The PDK used here is IHP SG13G2 with a modified .lib file: the timing, capacitance and power values were changed, while the .lef, .gds and wire RC files are unchanged. All results below are for the modified .lib, and differ from what the original PDK gives.

File: config.mk
export PLATFORM = ihp-sg13g2
export DESIGN_NAME = rv32im_fetch_unit
export DESIGN_NICKNAME = d
export VERILOG_FILES = /design/src/rtl/rv32im_fetch_unit.sv
export SDC_FILE = /design/constraint.sdc
export NUM_CORES = 1
export LEC_CHECK = 0
export ABC_CLOCK_PERIOD_IN_PS = 1300
export BUFFER_PORTS_ARGS = -buffer_cell sg13g2_buf_4
export CORE_AREA = 22 22 251 254
export CTS_CLUSTER_DIAMETER = 150
export CTS_CLUSTER_SIZE = 5
export DETAILED_ROUTE_END_ITERATION = 12
export DIE_AREA = 0 0 273 276
export LIB_FILES = /design/modified/sg13g2_stdcell_typ_1p20V_25C.lib
export PLACE_DENSITY_LB_ADDON = 0.08
export SLEW_MARGIN = 20
export SYNTH_ARGS = -nofsm -noshare
export SYNTH_HDL_FRONTEND = slang
export SYNTH_SLANG_ARGS = --single-unit
export TNS_END_PERCENT = 5
File: constraint.sdc
create_clock -name clk -period 1.3 [get_ports clk]
set_input_delay 0.065 -clock clk [delete_from_list [all_inputs] [get_ports clk]]
set_output_delay 0.065 -clock clk [all_outputs]
set_load 0.02 [all_outputs]
File: src/rtl/rv32im_fetch_unit.sv
// Fetch stage: owns the fetch PC, keeps one imem request in flight, buffers words+PCs for decode.
// Latency: ack in cycle N shows up on instr_valid_o in N+1; one word per cycle with zero-wait memory.
// Backpressure: no request is issued unless the prefetch FIFO has room; req resumes after the next pop.

module fifo #(
  parameter int WIDTH = 32,
  parameter int DEPTH = 4
) (
  input  logic                   clk,
  input  logic                   rst,
  input  logic                   flush,
  input  logic                   push,
  input  logic [WIDTH-1:0]       push_dat,
  input  logic                   pop,
  output logic [WIDTH-1:0]       head_dat,
  output logic [$clog2(DEPTH):0] count
);
  localparam int PW = $clog2(DEPTH);

  logic [WIDTH-1:0] mem [DEPTH];
  logic [PW-1:0]    wr_ptr;
  logic [PW-1:0]    rd_ptr;
  logic             do_pop;

  assign do_pop   = pop && (count != '0);
  assign head_dat = mem[rd_ptr];

  always_ff @(posedge clk or posedge rst) begin
    if (rst) begin
      wr_ptr <= '0;
      rd_ptr <= '0;
      count  <= '0;
    end else if (flush) begin
      wr_ptr <= '0;
      rd_ptr <= '0;
      count  <= '0;
    end else begin
      if (push)   wr_ptr <= wr_ptr + 1'b1;
      if (do_pop) rd_ptr <= rd_ptr + 1'b1;
      case ({push, do_pop})
        2'b10:   count <= count + 1'b1;
        2'b01:   count <= count - 1'b1;
        default: count <= count;
      endcase
    end
  end

  // Storage needs no reset: head is masked by count at the consumer.
  always_ff @(posedge clk) begin
    if (push && !flush) mem[wr_ptr] <= push_dat;
  end
endmodule

module rv32im_fetch_unit #(
  parameter int                        API_DATA_WIDTH = 32,
  parameter logic [API_DATA_WIDTH-1:0] RESET_PC       = '0,
  parameter int                        FIFO_DEPTH     = 4
) (
  input  logic                      clk,
  input  logic                      rst,
  output logic                      imem_req_o,
  output logic [API_DATA_WIDTH-1:0] imem_addr_o,
  input  logic                      imem_ack_i,
  input  logic [API_DATA_WIDTH-1:0] imem_rdata_i,
  input  logic                      redirect_i,
  input  logic [API_DATA_WIDTH-1:0] redirect_pc_i,
  output logic                      instr_valid_o,
  input  logic                      instr_ready_i,
  output logic [API_DATA_WIDTH-1:0] instruction_o,
  output logic [API_DATA_WIDTH-1:0] pc_o
);
  localparam int                        CW      = $clog2(FIFO_DEPTH) + 1;
  localparam logic [CW-1:0]             DEPTH_C = CW'(FIFO_DEPTH);
  localparam logic [API_DATA_WIDTH-1:0] NOP     = API_DATA_WIDTH'(32'h0000_0013);

  typedef enum logic [1:0] {IDLE, REQ, REQ_DROP} state_t;

  typedef struct packed {
    logic [API_DATA_WIDTH-1:0] pc;
    logic [API_DATA_WIDTH-1:0] instr;
  } fetch_entry_t;

  state_t                    state;
  logic [API_DATA_WIDTH-1:0] fetch_pc;
  logic [API_DATA_WIDTH-1:0] redirect_target;
  logic [CW-1:0]             count;
  logic [CW-1:0]             count_left;
  logic                      pop;
  logic                      push;
  logic                      space;
  logic                      room;
  fetch_entry_t              push_entry;
  fetch_entry_t              head;
  logic                      unused_redirect_lsbs;

  assign pop             = instr_valid_o & instr_ready_i;
  assign count_left      = count - CW'(pop);
  assign space           = count_left < DEPTH_C;
  assign room            = (count_left + 1'b1) < DEPTH_C;
  assign push            = (state == REQ) & imem_ack_i & ~redirect_i;
  assign redirect_target = {redirect_pc_i[API_DATA_WIDTH-1:2], 2'b00};
  assign unused_redirect_lsbs = ^redirect_pc_i[1:0];

  always_comb begin
    push_entry       = '0;
    push_entry.pc    = fetch_pc;
    push_entry.instr = imem_rdata_i;
  end

  fifo #(
    .WIDTH ($bits(fetch_entry_t)),
    .DEPTH (FIFO_DEPTH)
  ) u_prefetch (
    .clk      (clk),
    .rst      (rst),
    .flush    (redirect_i),
    .push     (push),
    .push_dat (push_entry),
    .pop      (pop),
    .head_dat (head),
    .count    (count)
  );

  assign instr_valid_o = (count != '0);
  assign instruction_o = instr_valid_o ? head.instr : NOP;
  assign pc_o          = instr_valid_o ? head.pc : '0;

  // imem_addr_o only moves when a new request is launched, so it holds while waiting for ack.
  always_ff @(posedge clk or posedge rst) begin
    if (rst) begin
      state       <= IDLE;
      imem_req_o  <= 1'b0;
      imem_addr_o <= RESET_PC;
      fetch_pc    <= RESET_PC;
    end else if (redirect_i) begin
      fetch_pc <= redirect_target;
      case (state)
        REQ: begin
          if (imem_ack_i) begin
            state      <= IDLE;
            imem_req_o <= 1'b0;
          end else begin
            state <= REQ_DROP;
          end
        end
        REQ_DROP: begin
          if (imem_ack_i) begin
            state      <= IDLE;
            imem_req_o <= 1'b0;
          end
        end
        default: state <= IDLE;
      endcase
    end else begin
      case (state)
        IDLE: begin
          if (space) begin
            state       <= REQ;
            imem_req_o  <= 1'b1;
            imem_addr_o <= fetch_pc;
          end
        end
        REQ: begin
          if (imem_ack_i) begin
            fetch_pc <= fetch_pc + API_DATA_WIDTH'(4);
            if (room) begin
              imem_addr_o <= fetch_pc + API_DATA_WIDTH'(4);
            end else begin
              state      <= IDLE;
              imem_req_o <= 1'b0;
            end
          end
        end
        REQ_DROP: begin
          if (imem_ack_i) begin
            state      <= IDLE;
            imem_req_o <= 1'b0;
          end
        end
        default: begin
          state      <= IDLE;
          imem_req_o <= 1'b0;
        end
      endcase
    end
  end
endmodule

File: ihp-sg13g2_excerpts/config.mk
# From ihp-sg13g2/config.mk (excerpt)
# A value set with ?= is a default, which the design's own settings replace.
export DONT_USE_CELLS += \
sg13g2_lgcp_1 \
sg13g2_sighold \
sg13g2_slgcp_1 \
sg13g2_dfrbp_2
export IO_PLACER_V ?= Metal2
export IO_PLACER_H ?= Metal3
export CORE_MARGIN ?= 17.5
export PLACE_DENSITY ?= 0.65
export MIN_ROUTING_LAYER    ?= Metal2
export MAX_ROUTING_LAYER    ?= Metal5
File: ihp-sg13g2_excerpts/tech.lef
# From ihp-sg13g2/lef/sg13g2_tech.lef (excerpt)
LAYER Metal2
  TYPE ROUTING ;
  DIRECTION VERTICAL ;
  PITCH 0.48 ;
  WIDTH 0.20 ;
END Metal2
LAYER Metal3
  TYPE ROUTING ;
  DIRECTION HORIZONTAL ;
  PITCH 0.42 ;
  WIDTH 0.20 ;
END Metal3
LAYER Metal4
  TYPE ROUTING ;
  DIRECTION VERTICAL ;
  PITCH 0.48 ;
  WIDTH 0.20 ;
END Metal4
LAYER Metal5
  TYPE ROUTING ;
  DIRECTION HORIZONTAL ;
  PITCH 0.42 ;
  WIDTH 0.20 ;
END Metal5
# From ihp-sg13g2/lef/sg13g2_stdcell.lef (excerpt)
SITE CoreSite
  CLASS CORE ;
  SIZE 0.48 BY 3.78 ;
END CoreSite
File: ihp-sg13g2_excerpts/setRC.tcl
# From ihp-sg13g2/setRC.tcl (excerpt)
# Resistance in kohm and capacitance in pF, per um of wire. Final timing uses extracted values instead.
set_layer_rc -layer Metal2 -resistance 2.53519E-03 -capacitance 1.69121E-04
set_layer_rc -layer Metal3 -resistance 1.54329E-03 -capacitance 1.82832E-04
set_layer_rc -layer Metal4 -resistance 6.31424E-04 -capacitance 1.66454E-04
set_layer_rc -layer Metal5 -resistance 6.84051E-04 -capacitance 8.57431E-05
set_wire_rc -signal -resistance 2.07259E-03 -capacitance 1.73072E-04
set_wire_rc -clock -resistance 2.48603E-03 -capacitance 1.44812E-04
File: ihp-sg13g2_excerpts/modified/cells.lib
/* modified .lib (not the original values) */
/* Excerpt of the modified library that the flow read. Cells: for some kinds of gate, the type with
   the most instances after synthesis of the first run. It also covers part of the worst setup path
   after synthesis of the first run. Delay tables are given for some arcs of that path, cut to the
   rows and columns near its slews and loads. Of an arc's conditions, only those that set its delay
   on the path are kept. Further tables are examples, with their first few index points only.
   Everything else is left out. */
/* /design/modified/sg13g2_stdcell_typ_1p20V_25C.lib (modified) */
library (sg13g2_stdcell_typ_1p20V_25C) {
  delay_model : table_lookup;
  capacitive_load_unit (1,pf);
  leakage_power_unit : "1pW";
  time_unit : "1ns";
  voltage_unit : "1V";
  nom_voltage : 1.2;
  power_lut_template (POWER_7x7ds1) {
    variable_1 : input_transition_time;
    variable_2 : total_output_net_capacitance;
  }
  lu_table_template (TIMING_DELAY_7x7ds1) {
    variable_1 : input_net_transition;
    variable_2 : total_output_net_capacitance;
  }
  power_lut_template (passive_POWER_7x1ds1) {
    variable_1 : input_transition_time;
  }
  cell (sg13g2_a21oi_1) {
    area : 9.072;
    cell_leakage_power : 98.4502;
    pin (Y) {
      direction : "output";
      function : "!((A1*A2)+B1)";
      max_capacitance : 0.3;
      timing () {
        related_pin : "A1";
        timing_sense : negative_unate;
        timing_type : combinational;
        cell_rise (TIMING_DELAY_7x7ds1) {
          index_1 ("0.0186, 0.0966");
          index_2 ("0.001, 0.0234");
          values ( \
            "0.0347135, 0.13224", \
            "0.0537594, 0.15626" \
          );
        }
      }
    }
    pin (A1) {
      direction : "input";
      capacitance : 0.00244128;
    }
    pin (A2) {
      direction : "input";
      capacitance : 0.00247009;
    }
    pin (B1) {
      direction : "input";
      capacitance : 0.00233141;
    }
  }
  cell (sg13g2_and2_1) {
    area : 9.072;
    cell_leakage_power : 67.4289;
    pin (X) {
      direction : "output";
      function : "(A*B)";
      max_capacitance : 0.3;
      timing () {
        related_pin : "A";
        timing_sense : positive_unate;
        timing_type : combinational;
        cell_rise (TIMING_DELAY_7x7ds1) {
          index_1 ("0.0186, 0.0966");
          index_2 ("0.001, 0.0234");
          values ( \
            "0.0397785, 0.0810492", \
            "0.0590923, 0.100947" \
          );
        }
      }
    }
    pin (A) {
      direction : "input";
      capacitance : 0.00292394;
    }
    pin (B) {
      direction : "input";
      capacitance : 0.00291654;
    }
  }
  cell (sg13g2_buf_1) {
    area : 7.2576;
    cell_leakage_power : 68.3965;
    pin (X) {
      direction : "output";
      function : "A";
      max_capacitance : 0.3;
      internal_power () {
        related_pin : "A";
        rise_power (POWER_7x7ds1) {
          index_1 ("0.0186, 0.0966");
          index_2 ("0.001, 0.0234, 0.039");
          values ( \
            "0.00291435, 0.00312345, 0.00311808", \
            "0.00277596, 0.00294735, 0.00298651" \
          );
        }
      }
    }
    pin (A) {
      direction : "input";
      capacitance : 0.00226339;
    }
  }
  cell (sg13g2_buf_8) {
    area : 23.5872;
    pin (X) {
      direction : "output";
      function : "A";
      max_capacitance : 2.4;
      timing () {
        related_pin : "A";
        timing_sense : positive_unate;
        timing_type : combinational;
        cell_rise (TIMING_DELAY_7x7ds1) {
          index_1 ("0.0186, 0.0966, 0.174");
          index_2 ("0.001, 0.1872, 0.312");
          values ( \
            "0.0340809, 0.0785137, 0.105273", \
            "0.0571439, 0.102294, 0.128962", \
            "0.0721484, 0.118496, 0.145107" \
          );
        }
      }
    }
    pin (A) {
      direction : "input";
      capacitance : 0.00856578;
    }
  }
  cell (sg13g2_dfrbpq_1) {
    area : 48.9888;
    cell_leakage_power : 316.52;
    pin (Q) {
      direction : "output";
      function : "IQ";
      max_capacitance : 0.3;
      timing () {
        related_pin : "CLK";
        timing_sense : non_unate;
        timing_type : rising_edge;
        cell_rise (TIMING_DELAY_7x7ds1) {
          index_1 ("0.0186, 0.0966");
          index_2 ("0.001, 0.0234");
          values ( \
            "0.0937872, 0.132934", \
            "0.11633, 0.155821" \
          );
        }
      }
    }
    pin (CLK) {
      direction : "input";
      capacitance : 0.00282507;
      internal_power () {
        rise_power (passive_POWER_7x1ds1) {
          index_1 ("0.0186, 0.0966, 0.174");
          values ( \
            "0.00905838, 0.00874161, 0.00876326" \
          );
        }
      }
    }
    pin (D) {
      direction : "input";
      capacitance : 0.00144801;
    }
    pin (RESET_B) {
      direction : "input";
      capacitance : 0.00518839;
    }
    ff (IQ,IQN) {
      clear : "RESET_B'";
      clocked_on : "CLK";
      next_state : "D";
    }
  }
  cell (sg13g2_inv_1) {
    area : 5.4432;
    cell_leakage_power : 56.7029;
    pin (Y) {
      direction : "output";
      function : "!(A)";
      max_capacitance : 0.3;
      timing () {
        related_pin : "A";
        timing_sense : negative_unate;
        timing_type : combinational;
        cell_rise (TIMING_DELAY_7x7ds1) {
          index_1 ("0.0186, 0.0966, 0.174");
          index_2 ("0.001, 0.0234");
          values ( \
            "0.0215929, 0.0891417", \
            "0.0418251, 0.133748", \
            "0.0519323, 0.169082" \
          );
        }
      }
    }
    pin (A) {
      direction : "input";
      capacitance : 0.00321154;
    }
  }
  cell (sg13g2_mux2_1) {
    area : 18.144;
    cell_leakage_power : 110.853;
    pin (X) {
      direction : "output";
      function : "(!S*A0)+(S*A1)";
      max_capacitance : 0.3;
      timing () {
        related_pin : "A0";
        timing_sense : positive_unate;
        timing_type : combinational;
        cell_rise (TIMING_DELAY_7x7ds1) {
          index_1 ("0.0186, 0.0966");
          index_2 ("0.001, 0.0234, 0.039");
          values ( \
            "0.0544337, 0.103091, 0.133675", \
            "0.0789026, 0.127789, 0.15844" \
          );
        }
      }
      internal_power () {
        related_pin : "S";
        rise_power (POWER_7x7ds1) {
          index_1 ("0.0186, 0.0966, 0.174");
          index_2 ("0.001, 0.0234, 0.039");
          values ( \
            "0.00807833, 0.00841706, 0.00844153", \
            "0.00799703, 0.00831859, 0.00837057", \
            "0.00796926, 0.00822781, 0.00828263" \
          );
        }
      }
    }
    pin (A0) {
      direction : "input";
      capacitance : 0.0025303;
    }
    pin (A1) {
      direction : "input";
      capacitance : 0.002625;
    }
    pin (S) {
      direction : "input";
      capacitance : 0.00459578;
    }
  }
  cell (sg13g2_nand2_1) {
    area : 7.2576;
    cell_leakage_power : 54.4346;
    pin (Y) {
      direction : "output";
      function : "!(A*B)";
      max_capacitance : 0.3;
    }
    pin (A) {
      direction : "input";
      capacitance : 0.00334768;
    }
    pin (B) {
      direction : "input";
      capacitance : 0.00345462;
    }
  }
  cell (sg13g2_nand3_1) {
    area : 9.072;
    pin (Y) {
      direction : "output";
      function : "!(A*B*C)";
      max_capacitance : 0.3;
      timing () {
        related_pin : "C";
        timing_sense : negative_unate;
        timing_type : combinational;
        cell_fall (TIMING_DELAY_7x7ds1) {
          index_1 ("0.0186, 0.0966, 0.174");
          index_2 ("0.001, 0.0234, 0.039");
          values ( \
            "0.0434348, 0.14631, 0.216937", \
            "0.0629986, 0.17006, 0.241065", \
            "0.0759156, 0.190139, 0.26208" \
          );
        }
      }
    }
    pin (A) {
      direction : "input";
      capacitance : 0.00334053;
    }
    pin (B) {
      direction : "input";
      capacitance : 0.00349101;
    }
    pin (C) {
      direction : "input";
      capacitance : 0.00345584;
    }
  }
  cell (sg13g2_nand4_1) {
    area : 10.8864;
    pin (Y) {
      direction : "output";
      function : "!(A*B*C*D)";
      max_capacitance : 0.3;
      timing () {
        related_pin : "C";
        timing_sense : negative_unate;
        timing_type : combinational;
        cell_fall (TIMING_DELAY_7x7ds1) {
          index_1 ("0.0966, 0.174, 0.3294");
          index_2 ("0.001, 0.0234");
          values ( \
            "0.0796784, 0.218198", \
            "0.0932999, 0.238009", \
            "0.11342, 0.273593" \
          );
        }
      }
    }
    pin (A) {
      direction : "input";
      capacitance : 0.00333039;
    }
    pin (B) {
      direction : "input";
      capacitance : 0.00349199;
    }
    pin (C) {
      direction : "input";
      capacitance : 0.00351372;
    }
    pin (D) {
      direction : "input";
      capacitance : 0.00347923;
    }
  }
  cell (sg13g2_nor2b_1) {
    area : 9.072;
    cell_leakage_power : 108.114;
    pin (Y) {
      direction : "output";
      function : "!(A+!B_N)";
      max_capacitance : 0.3;
    }
    pin (A) {
      direction : "input";
      capacitance : 0.00283578;
    }
    pin (B_N) {
      direction : "input";
      capacitance : 0.00219795;
    }
  }
  cell (sg13g2_nor4_1) {
    area : 10.8864;
    pin (Y) {
      direction : "output";
      function : "!(A+B+C+D)";
      max_capacitance : 0.3;
      timing () {
        related_pin : "A";
        timing_sense : negative_unate;
        timing_type : combinational;
        cell_rise (TIMING_DELAY_7x7ds1) {
          index_1 ("0.0966, 0.174");
          index_2 ("0.001, 0.0234");
          values ( \
            "0.128457, 0.371892", \
            "0.143791, 0.389464" \
          );
        }
      }
    }
    pin (A) {
      direction : "input";
      capacitance : 0.00289715;
    }
    pin (B) {
      direction : "input";
      capacitance : 0.00291291;
    }
    pin (C) {
      direction : "input";
      capacitance : 0.00288316;
    }
    pin (D) {
      direction : "input";
      capacitance : 0.00274761;
    }
  }
  cell (sg13g2_o21ai_1) {
    area : 9.072;
    cell_leakage_power : 91.1808;
    pin (Y) {
      direction : "output";
      function : "!((A1+A2)*B1)";
      max_capacitance : 0.3;
      timing () {
        related_pin : "A2";
        timing_sense : negative_unate;
        timing_type : combinational;
        cell_rise (TIMING_DELAY_7x7ds1) {
          index_1 ("0.0186, 0.0966");
          index_2 ("0.001, 0.0234, 0.039");
          values ( \
            "0.0520506, 0.192564, 0.288125", \
            "0.0782287, 0.224273, 0.320147" \
          );
        }
      }
    }
    pin (A1) {
      direction : "input";
      capacitance : 0.00404586;
    }
    pin (A2) {
      direction : "input";
      capacitance : 0.00400872;
    }
    pin (B1) {
      direction : "input";
      capacitance : 0.00385156;
    }
  }
  cell (sg13g2_or2_1) {
    area : 9.072;
    cell_leakage_power : 99.9586;
    pin (X) {
      direction : "output";
      function : "(A+B)";
      max_capacitance : 0.3;
      timing () {
        related_pin : "A";
        timing_sense : positive_unate;
        timing_type : combinational;
        cell_rise (TIMING_DELAY_7x7ds1) {
          index_1 ("0.0186, 0.0966");
          index_2 ("0.001, 0.0234");
          values ( \
            "0.0360747, 0.0782982", \
            "0.0598595, 0.102418" \
          );
        }
      }
    }
    pin (A) {
      direction : "input";
      capacitance : 0.00204906;
    }
    pin (B) {
      direction : "input";
      capacitance : 0.00190661;
    }
  }
  cell (sg13g2_tiehi) {
    area : 7.2576;
    cell_leakage_power : 51.6788;
    pin (L_HI) {
      direction : "output";
      function : "1";
    }
  }
  cell (sg13g2_xnor2_1) {
    area : 14.5152;
    cell_leakage_power : 93.4882;
    pin (Y) {
      direction : "output";
      function : "!(A^B)";
      max_capacitance : 0.3;
    }
    pin (A) {
      direction : "input";
      capacitance : 0.00607153;
    }
    pin (B) {
      direction : "input";
      capacitance : 0.00549537;
    }
  }
  cell (sg13g2_xor2_1) {
    area : 14.5152;
    pin (X) {
      direction : "output";
      function : "(A^B)";
      max_capacitance : 0.3;
      timing () {
        related_pin : "B";
        timing_sense : positive_unate;
        timing_type : combinational;
        when : "!A";
        cell_fall (TIMING_DELAY_7x7ds1) {
          index_1 ("0.0186, 0.0966, 0.174");
          index_2 ("0.001, 0.0234, 0.039");
          values ( \
            "0.0607234, 0.106407, 0.1328", \
            "0.0841335, 0.130901, 0.157519", \
            "0.100075, 0.148018, 0.174956" \
          );
        }
      }
    }
    pin (A) {
      direction : "input";
      capacitance : 0.00620489;
    }
    pin (B) {
      direction : "input";
      capacitance : 0.00554646;
    }
  }
}
# results with the modified .lib
# Word level (Yosys, flattened, before mapping)

Memory sizes are Yosys's and may differ from the RTL's.
Cells that the tools add are included.

Bits in registers: 74
Bits in writable memories: 256
Output and inout bits: 98
Word-level logic and storage cells: 80
Memories kept: 1

Add/sub/neg operators: 7
$lt $le $gt $ge: 2
Equality and inequality tests: 11
Multiplexer cells: 32
Bitwise logic cells: 4
Reductions and logical operators: 16

Memories:

| memory         | words | bits a word | rd ports | clocked after Yosys merged registers in | wr ports | RTL line | RTL |
|---|---|---|---|---|---|---|---|
| u_prefetch.mem | 4     | 64          | 1        | 0                                       | 1        | 20       | `logic [WIDTH-1:0] mem [DEPTH];` |

Operator list:

| kind                    | count |
|---|---|
| $mux W32                | 8 |
| $pmux W32 S2            | 1 |
| $add A32 B3 Y32 const B | 1 |
| $mux W2                 | 10 |
| $reduce_bool A2 Y1      | 5 |
| $ne A3 B3 Y1 const B    | 3 |
| $mux W1                 | 8 |
| $ne A2 B2 Y1 const B    | 4 |
| $add A3 B1 Y3 const B   | 2 |
| $lt A3 B3 Y1 const B    | 2 |
| $pmux W2 S3             | 1 |
| $pmux W3 S2             | 1 |
| $reduce_bool A3 Y1      | 2 |
| $reduce_and A5 Y1       | 1 |
| $add A2 B1 Y2 const B   | 2 |
| $eq A2 B1 Y1 const B    | 2 |
| $eq A2 B2 Y1 const B    | 2 |
| $pmux W2 S2             | 1 |
| $reduce_and A4 Y1       | 1 |
| $and A1 B1 Y1           | 3 |
| $mux W3                 | 1 |
| $pmux W1 S3             | 1 |
| $reduce_and A3 Y1       | 1 |
| $sub A3 B1 Y3           | 1 |
| other kinds (7)         | 8 |

# Longest topological paths before layout

Gate-level depths: netlist of the first run.

Depth after elaboration: 9
Depth in mapped cells: 9
Gate-level depth less buffers: 5

# Cells and area by module

From an unflattened synthesis of the first run, not the netlist that was laid out.

Cell total of the unflattened synthesis: 1121
Area, all modules: 29083.0 µm²

Modules (own cells, without submodules):

| module            | instances | cells an instance | area an instance (µm²) |
|---|---|---|---|
| fifo              | 1         | 675               | 21872.6 |
| rv32im_fetch_unit | 1         | 446               | 7210.4 |

# Worst setup path before layout of the first run

Ideal clock, no wire load.

Kind: flip-flop to flip-flop
Start: reg fetch_pc[20]
End: reg fetch_pc[26]
Arrival time: 0.828 ns
Required time: 1.225 ns
Slack: 0.397 ns
Cell stages (with the launch flop): 7
Cells stage by stage: dfrbpq_1 > buf_8 > nand3_1 > nor4_1 > nand4_1 > xor2_1 > o21ai_1

Word-level cells in the longest chain between the ends: 4

RTL lines:

| element                  | RTL line | RTL |
|---|---|---|
| start: declaration       | 84       | `logic [API_DATA_WIDTH-1:0] fetch_pc;` |
| start signal: assignment | 136      | `fetch_pc <= redirect_target;` |
| start signal: assignment | 165      | `fetch_pc <= fetch_pc + API_DATA_WIDTH'(4);` |
| $add A32 B3 Y32          | 165      |  |
| $mux W32                 | 164      | `if (imem_ack_i) begin` |
| $mux W32                 | 155      | `case (state)` |
| $mux W32                 | 135      | `end else if (redirect_i) begin` |

No other way between the ends. The select of a mux whose other input is x is not followed.
A chain may end at the register's enable or synchronous reset.

# Worst setup path after layout of the first run

Start: reg state[0]
End: mem u_prefetch.mem[1][2] in the netlist's numbering

Word-level cells in the longest chain between the ends: 6

RTL lines:

| element                       | RTL line | RTL |
|---|---|---|
| start: declaration            | 83       | `state_t state;` |
| start signal: assignment      | 131      | `state <= IDLE;` |
| start signal: assignment      | 140      | `state <= IDLE;` |
| start signal: assignment      | 143      | `state <= REQ_DROP;` |
| $eq A2 B1 Y1                  | 100      | `assign push = (state == REQ) & imem_ack_i & ~redirect_i;` |
| $and A1 B1 Y1 (2 in a row)    | 100      |  |
| $logic_and A1 B1 Y1           | 50       | `if (push && !flush) mem[wr_ptr] <= push_dat;` |
| $mux W1                       | 50       |  |
| $mux W1 (not written as such) | 50       |  |
| end: declaration              | 20       |  |

No other way between the ends.

# Cells and area after synthesis of the first run, for the excerpt's cell types

Instances and area:

| cell type        | count | total area (µm²) |
|---|---|---|
| dfrbpq_1         | 318   | 15578.4 |
| mux2_1           | 274   | 4971.5 |
| buf_1            | 101   | 733.0 |
| nor2b_1          | 64    | 580.6 |
| nand2_1          | 53    | 384.7 |
| xnor2_1          | 37    | 537.1 |
| o21ai_1          | 36    | 326.6 |
| nand3_1          | 33    | 299.4 |
| xor2_1           | 27    | 391.9 |
| nand4_1          | 23    | 250.4 |
| nor4_1           | 16    | 174.2 |
| inv_1            | 9     | 49.0 |
| or2_1            | 8     | 72.6 |
| a21oi_1          | 6     | 54.4 |
| and2_1           | 6     | 54.4 |
| buf_8            | 2     | 47.2 |
| tiehi            | 1     | 7.3 |
| other types (16) | 123   | 3013.6 |
| all cells        | 1137  | 27526.2 |

# Slew, load and delay along the worst setup path after synthesis of the first run

Ideal clock, no wire load.

Kind: flip-flop to flip-flop
Clock arrival at the launching flip-flop: 0.0000 ns

Arcs:

| cell type | pins     | edges        | input transition (ns) | load capacitance (pF) | cell delay (ns) |
|---|---|---|---|---|---|
| dfrbpq_1  | CLK -> Q | rise -> rise | 0.0000                | 0.0087                | 0.1019 |
| buf_8     | A -> X   | rise -> rise | 0.0280                | 0.0296                | 0.0437 |
| nand3_1   | C -> Y   | rise -> fall | 0.0174                | 0.0166                | 0.1147 |
| nor4_1    | A -> Y   | fall -> rise | 0.1195                | 0.0145                | 0.2798 |
| nand4_1   | C -> Y   | rise -> fall | 0.2726                | 0.0055                | 0.1368 |
| xor2_1    | B -> X   | fall -> fall | 0.0907                | 0.0038                | 0.0882 |
| o21ai_1   | A2 -> Y  | fall -> rise | 0.0416                | 0.0014                | 0.0626 |

Arrival time: 0.8276 ns
Required time: 1.2248 ns
Slack: 0.3972 ns

# results with the modified .lib
==> results of run 1 <==
[worst paths after layout]
kind | startpoint | endpoint | slack, ps | cells after the start
worst max-delay path | state[0] | u_prefetch.mem[1][2] | 140 | 5
worst min-delay path | rst | imem_addr_o[31] | 50 | 2
worst max register to register | state[0] | u_prefetch.mem[1][2] | 140 | 5
worst min register to register | u_prefetch.mem[1][45] | u_prefetch.mem[1][45] | 190 | 1
max in group asynchronous | rst | imem_addr_o[28] | 910 | 5
min in group clk | instr_ready_i | u_prefetch.count[2] | 70 | 4
[final cells by class]
type	instances	area (um2)	area share
Timing Repair Buffer	380	4710	0.128
Inverter	9	50.8	0.00138
Clock buffer	81	3650	0.0992
Multi-Input combinational cell	692	11000	0.298
Sequential cell	318	15600	0.423
Tie cell	252	1830	0.0497
Clock inverter	1	7.26	0.000197
[flip-flops by register name (all words and copies together) (netlist names)]
name,count
imem_req_o,1
u_prefetch.count,3
u_prefetch.wr_ptr,2
state,2
u_prefetch.mem,248
imem_addr_o,30
fetch_pc,30
u_prefetch.rd_ptr,2
[layout by cell type, fill, tap and decap left out, types with 4 or more instances in the layout]
master | synthesis | routed
and3_1 | 5 | 5
buf_16 | 0 | 80
buf_4 | 0 | 167
tielo | 1 | 4
buf_8 | 2 | 8
dlygate4sd3_1 | 0 | 64
nor4_1 | 16 | 16
nand2_1 | 53 | 53
nand3_1 | 33 | 33
xor2_1 | 27 | 27
nor3_1 | 5 | 5
mux4_1 | 62 | 62
dfrbpq_1 | 318 | 318
o21ai_1 | 36 | 36
mux2_2 | 4 | 4
nand4_1 | 23 | 23
buf_1 | 101 | 116
xnor2_1 | 37 | 37
and2_1 | 6 | 6
nor2b_1 | 64 | 64
or2_1 | 8 | 8
mux2_1 | 274 | 274
a21oi_1 | 6 | 6
inv_1 | 9 | 8
buf_2 | 13 | 26
nor2_1 | 16 | 16
tiehi | 1 | 248
[critical path: stages, from the launching register on]
cell,delay [ps]
dfrbpq_1,150
nand3b_1,190
nor4_1,390
buf_8,120
buf_1,120
mux2_1,130
[cell families (layout without fill, tap and decap cells)]
group / Yosys count / after routing / share of synthesized area
AOI/OAI and AO/OA: 48 / 48 / 0.0165
DFF: 318 / 318 / 0.566
other: 2 / 252 / 0.000527
buffers and inverters: 125 / 471 / 0.0344
xor gates and xnor gates: 64 / 64 / 0.0337
and+or+nand+nor: 240 / 240 / 0.0795
muxes: 340 / 340 / 0.269
[metal layers]
metal   track usage  routed length (um)  vias to the layer above
Metal1            -                   -                     5316
Metal2        0.221               28200                     4499
Metal5            0                   0                        -
Metal3        0.146               23200                       58
Metal4     0.000114                 341                        0
[stage by stage]
stage	util	instance area, um2
2_1_floorplan	-	29300
3_3_place_gp	0.610	32100
3_5_place_dp	0.610	32100
4_1_cts	0.699	36800
5_1_grt	0.699	36800
6_report	0.699	36800
[power by group through the flow]
stage	registers [mW]	logic [mW]	clock network (mW)
2_1_floorplan	13.3	2.86	0
3_3_place_gp	13.4	3.94	0
3_5_place_dp	13.5	3.98	0
4_1_cts	13.4	4.10	8.24
5_1_grt	13.6	4.39	8.62
6_report	13.4	4.03	8.16
==> key figures, run 1 <==
Floorplanning
  – Initial Util: 0.522
  – # IOs: 167
  – Core footprint: between 50000 and 60000 um2
  – Die Width: 273 um
  – N_taps: 0
  – Die area: approximately 75000 um2
  – Standard-cell rows: 61
  – Die H: 276 um

Timing
  – Slew @ Worst Pin: 437 ps
  – Max-slew violation count: 0
  – Setup Skew: 8.99 ps
  – Setup TNS: 0 ps
  – Tcrit/Tclk final: 0.896
  – Max-fanout violation count: 1
  – Max Freq: 0.859 GHz
  – Final WS setup: 136 ps
  – Tmin final: 1160 ps
  – Final hold slack: a little under 50 ps
  – Slew HR: 0.826
  – Setup violators final: 0
  – Final hold violations: 0
  – RSZ-0062 raised after global routing: no

Place
  – Pre-CTS setup slack: 139 ps
  – RD Place Congestion: approximately 0.53
  – Placed Instances: ~1600
  – IO buf count: 160
  – Hpwl dp: 38600 um

Min path
  – Min-delay worst type: input pin to asynchronous set/reset pin

Final layout
  – # diodes: 0
  – Layout Cells excl Fill: 1733
  – Net count, final: around 1800
  – Area grow syn2layout: 33.7%
  – Share of cells above drive strength 1: 0.167
  – Fill cells: approximately 2200

Setup path
  – Startpoint class of the critical path: flop
  – Critical Path AT: 1310 ps
  – Critical path fanouts, max: 8
  – Crit end category: flop
  – Setup CP Type: flop to flop
  – CP required: about 1500 ps

Clocking
  – CTS resizes: 0
  – Post-cts hold buffer count: 64
  – TritonCTS Buffers: 81
  – CTS max path bufs: 3
  – Post-CTS setup repair buffer count: 0
  – Worst skew pair latency: about 220 ps
  – Clock sinks: 318
  – CTS tree: done
  – Root Driver: buf_8
  – # H-tree levels: 4
  – CTS clk-pin slew, worst paths: roughly 10 ps

Global routing
  – GRT Resource Usage Total: 0.0901
  – Via count of the first global-routing pass: 11200
  – Remaining global-route overflow: 0
  – First-pass GRT wire length: 79700 um
  – Largest net degree at the start of global routing: 17
  – Initial antenna violation count: 0

Detailed routing
  – Via count: 9873
  – Post-Route WL: 51700 um
  – Detailed Routing Iterations Pass 1: 4
  – DRC Markers: 0
  – ANT nets after route: 0
  – DR iter-0 viols: 404
  – Via/cell ratio: 5.70
  – Drt wl/cell: 29.8 um

Pwr
  – Pwr Total: approximately 26 mW
  – Sw Pwr: slightly below 6 mW
  – PD cells: 696 nW/um2
  – Reg power frac: 0.524
  – Comb pwr share: 0.157
  – Maximum vdd ir drop: 13.9 mV
  – Internal power: 19.7 mW
  – Clock network fraction of total power: 0.319
  – Switching Share: 0.232
  – Leakage: 1030 nW

Synthesis
  – Synth unique cells: 33
  – Synthesized area per cell: 24.2 um2
  – Sequential area share after synthesis: 0.566
  – Synth top area cells: dfrbpq_1 (57%), mux2_1 (18%), mux4_1 (8.6%)
  – Yosys top cell area share: 0.566
  – Gate Count Post-Synth: roughly 1100
  – Most frequent cell after synthesis: dfrbpq_1
  – Register bit total from synthesis: 318
  – Dominant synthesized flop cell: dfrbpq_1
  – Post-Syn Area: 27500 um2
  – Synth Warn #: 1
  – Synth top cells by count: dfrbpq_1 (318), mux2_1 (274), buf_1 (101), nor2b_1 (64), mux4_1 (62)
  – Yosys top cell by area: dfrbpq_1

Flow run
  – Max cap viols: 0

Run status
  – Failing checks: fanout limit
  – Status: finished, violations left
Note: power is estimated with default switching activity, not from simulation.
==> run 2, diff against run 1 <==
- PLACE_DENSITY_LB_ADDON: 0.08 -> 0.3
# results with the modified .lib
==> run 2 against run 1 <==
- the flow still finishes with violations (fanout limit)
- die area unchanged
- sequential power about the same
- clock-buffer cell count unchanged
- critical endpoint is now u_prefetch.mem[1][10]
- via count increased by 0.85%
- global-route usage about the same
- wire length increased by 0.97%
==> key figures, run 2 (synthesis results as in run 1) <==
Run status
  – Status: finished, violations left
  – Failing checks: fanout limit

Global routing
  – Initial antenna violation count: 0
  – Via count of the first global-routing pass: ~11000
  – Remaining global-route overflow: 0
  – Largest net degree at the start of global routing: 17
  – First-pass GRT wire length: 79500 um
  – GRT Resource Usage Total: 0.0906

Timing
  – RSZ-0062 raised after global routing: no
  – Slew HR: 0.889
  – Setup violators final: 0
  – Final hold violations: 0
  – Final WS setup: 191 ps
  – Max-slew violation count: 0
  – Final hold slack: ~34 ps
  – Slew @ Worst Pin: 279 ps
  – Tmin final: 1110 ps
  – Max-fanout violation count: 1
  – Setup Skew: 4.15 ps
  – Setup TNS: 0 ps
  – Max Freq: 0.902 GHz
  – Tcrit/Tclk final: 0.853

Detailed routing
  – Drt wl/cell: 30.2 um
  – DR iter-0 viols: between 300 and 400
  – DRC Markers: 0
  – Via/cell ratio: 5.77
  – Via count: 9957
  – Post-Route WL: 52200 um
  – ANT nets after route: 0
  – Detailed Routing Iterations Pass 1: 4

Floorplanning
  – Standard-cell rows: roughly 60
  – # IOs: 167
  – Core footprint: roughly 53000 um2
  – N_taps: 0
  – Initial Util: 0.522
  – Die Width: 273 um
  – Die H: 276 um
  – Die area: ~75000 um2

Setup path
  – Slowest stage delay, CP: between 200 and 250 ps
  – Reg-to-Reg Start: state[0]
  – CP required: 1450 ps
  – Flop2flop setup slack: 190 ps
  – Reg2reg path depth: 5
  – Startpoint class of the critical path: flop
  – Setup CP Type: flop to flop
  – R2R Path End: u_prefetch.mem[1][10]
  – Worst Path Buf+Inv: 2
  – Critical Path AT: around 1300 ps
  – Slowest stage cell, crit path: nor4_1
  – Delay-heaviest family, CP: simple AND/OR/NAND/NOR gates
  – Crit path cell chain: nand3b_1 -> nor4_1 -> buf_2 -> buf_1 -> mux2_1
  – Critical path fanouts, max: 8
  – Crit end category: flop

Clocking
  – Post-cts hold buffer count: 63
  – CTS tree: done
  – # H-tree levels: 4
  – Clock sinks: 318
  – CTS resizes: 0
  – Post-CTS setup repair buffer count: 0
  – Worst skew pair latency: ~220 ps
  – CTS max path bufs: 3
  – CTS clk-pin slew, worst paths: 10 ps
  – Root Driver: buf_8
  – TritonCTS Buffers: 81

Place
  – Hpwl dp: 38700 um
  – DP Area: 32000 um2
  – IO buf count: between 150 and 200
  – Placed Instances: approximately 1600
  – RD Place Congestion: 0.529
  – Pre-CTS setup slack: 206 ps

Final layout
  – Max reg flops: 248
  – Most flops, register: u_prefetch.mem
  – Share of cells above drive strength 1: 0.163
  – Commonest non-fill, non-tap cells in the layout: dfrbpq_1 (318), mux2_1 (274), tiehi (248)
  – # diodes: 0
  – Final cell area excluding filler cells: roughly 37000 um2
  – Layout Cells excl Fill: 1727
  – Biggest regs: u_prefetch.mem x248, fetch_pc x30, imem_addr_o x30
  – Area grow syn2layout: 33.4%
  – Post-layout util: 0.697
  – Commonest non-fill, non-tap cell in the layout: dfrbpq_1
  – Net count, final: 1797

Pwr
  – Leakage: 1040 nW
  – Pwr Total: approximately 26 mW
  – PD cells: 698 nW/um2
  – Maximum vdd ir drop: 14.0 mV

Min path
  – Min-delay worst type: input pin to asynchronous set/reset pin

Flow run
  – Max cap viols: 0
run 2: report_power, final:
part | internal [mW] | switching [mW] | total, mW
Combinational | 2.29 | 1.77 | 4.06
Clock | 4.58 | 3.55 | 8.13
Sequential | 12.8 | 0.656 | 13.5
run 2: worst register-to-register path: stages (launching register included):
cell      delay [ps]
dfrbpq_1         140
nand3b_1         210
nor4_1           240
buf_2            140
buf_1            160
mux2_1           140
run 2: cell type report:
| cell class | count | area (um2) |
|---|---|---|
| clock buffers | 81 | 3650 |
| repair buffers | 374 | 4610 |
| fillers | 2132 | 16000 |
| multi-input cells | 692 | 11000 |
| flip-flops and latches | 318 | 15600 |
| clock inverters | 1 | 7.26 |
| tie cells | 252 | 1830 |
| inverters | 9 | 50.8 |
run 2: how the worst max path moves through the flow:
stage	from	end	slack, ps	depth (start not counted)
after global routing	u_prefetch.count[1]	pc_o[8]	50	7
final	state[0]	u_prefetch.mem[1][10]	190	5
after detailed placement	state[0]	u_prefetch.mem[1][10]	210	5
after floorplan	fetch_pc[20]	fetch_pc[26]	400	6
after CTS	u_prefetch.rd_ptr[1]	pc_o[3]	140	5
after global placement	state[0]	u_prefetch.mem[1][9]	190	5
run 2: routing by layer:
layer / wire, um / up-vias / track usage / part of all wire
Metal1: - / 5305 / - / -
Metal2: 28700 / 4532 / 0.223 / 0.55
Metal3: 22800 / 115 / 0.146 / 0.44
Metal4: 656 / 5 / 0.000285 / 0.013
Metal5: 37 / - / 0 / 0.00071
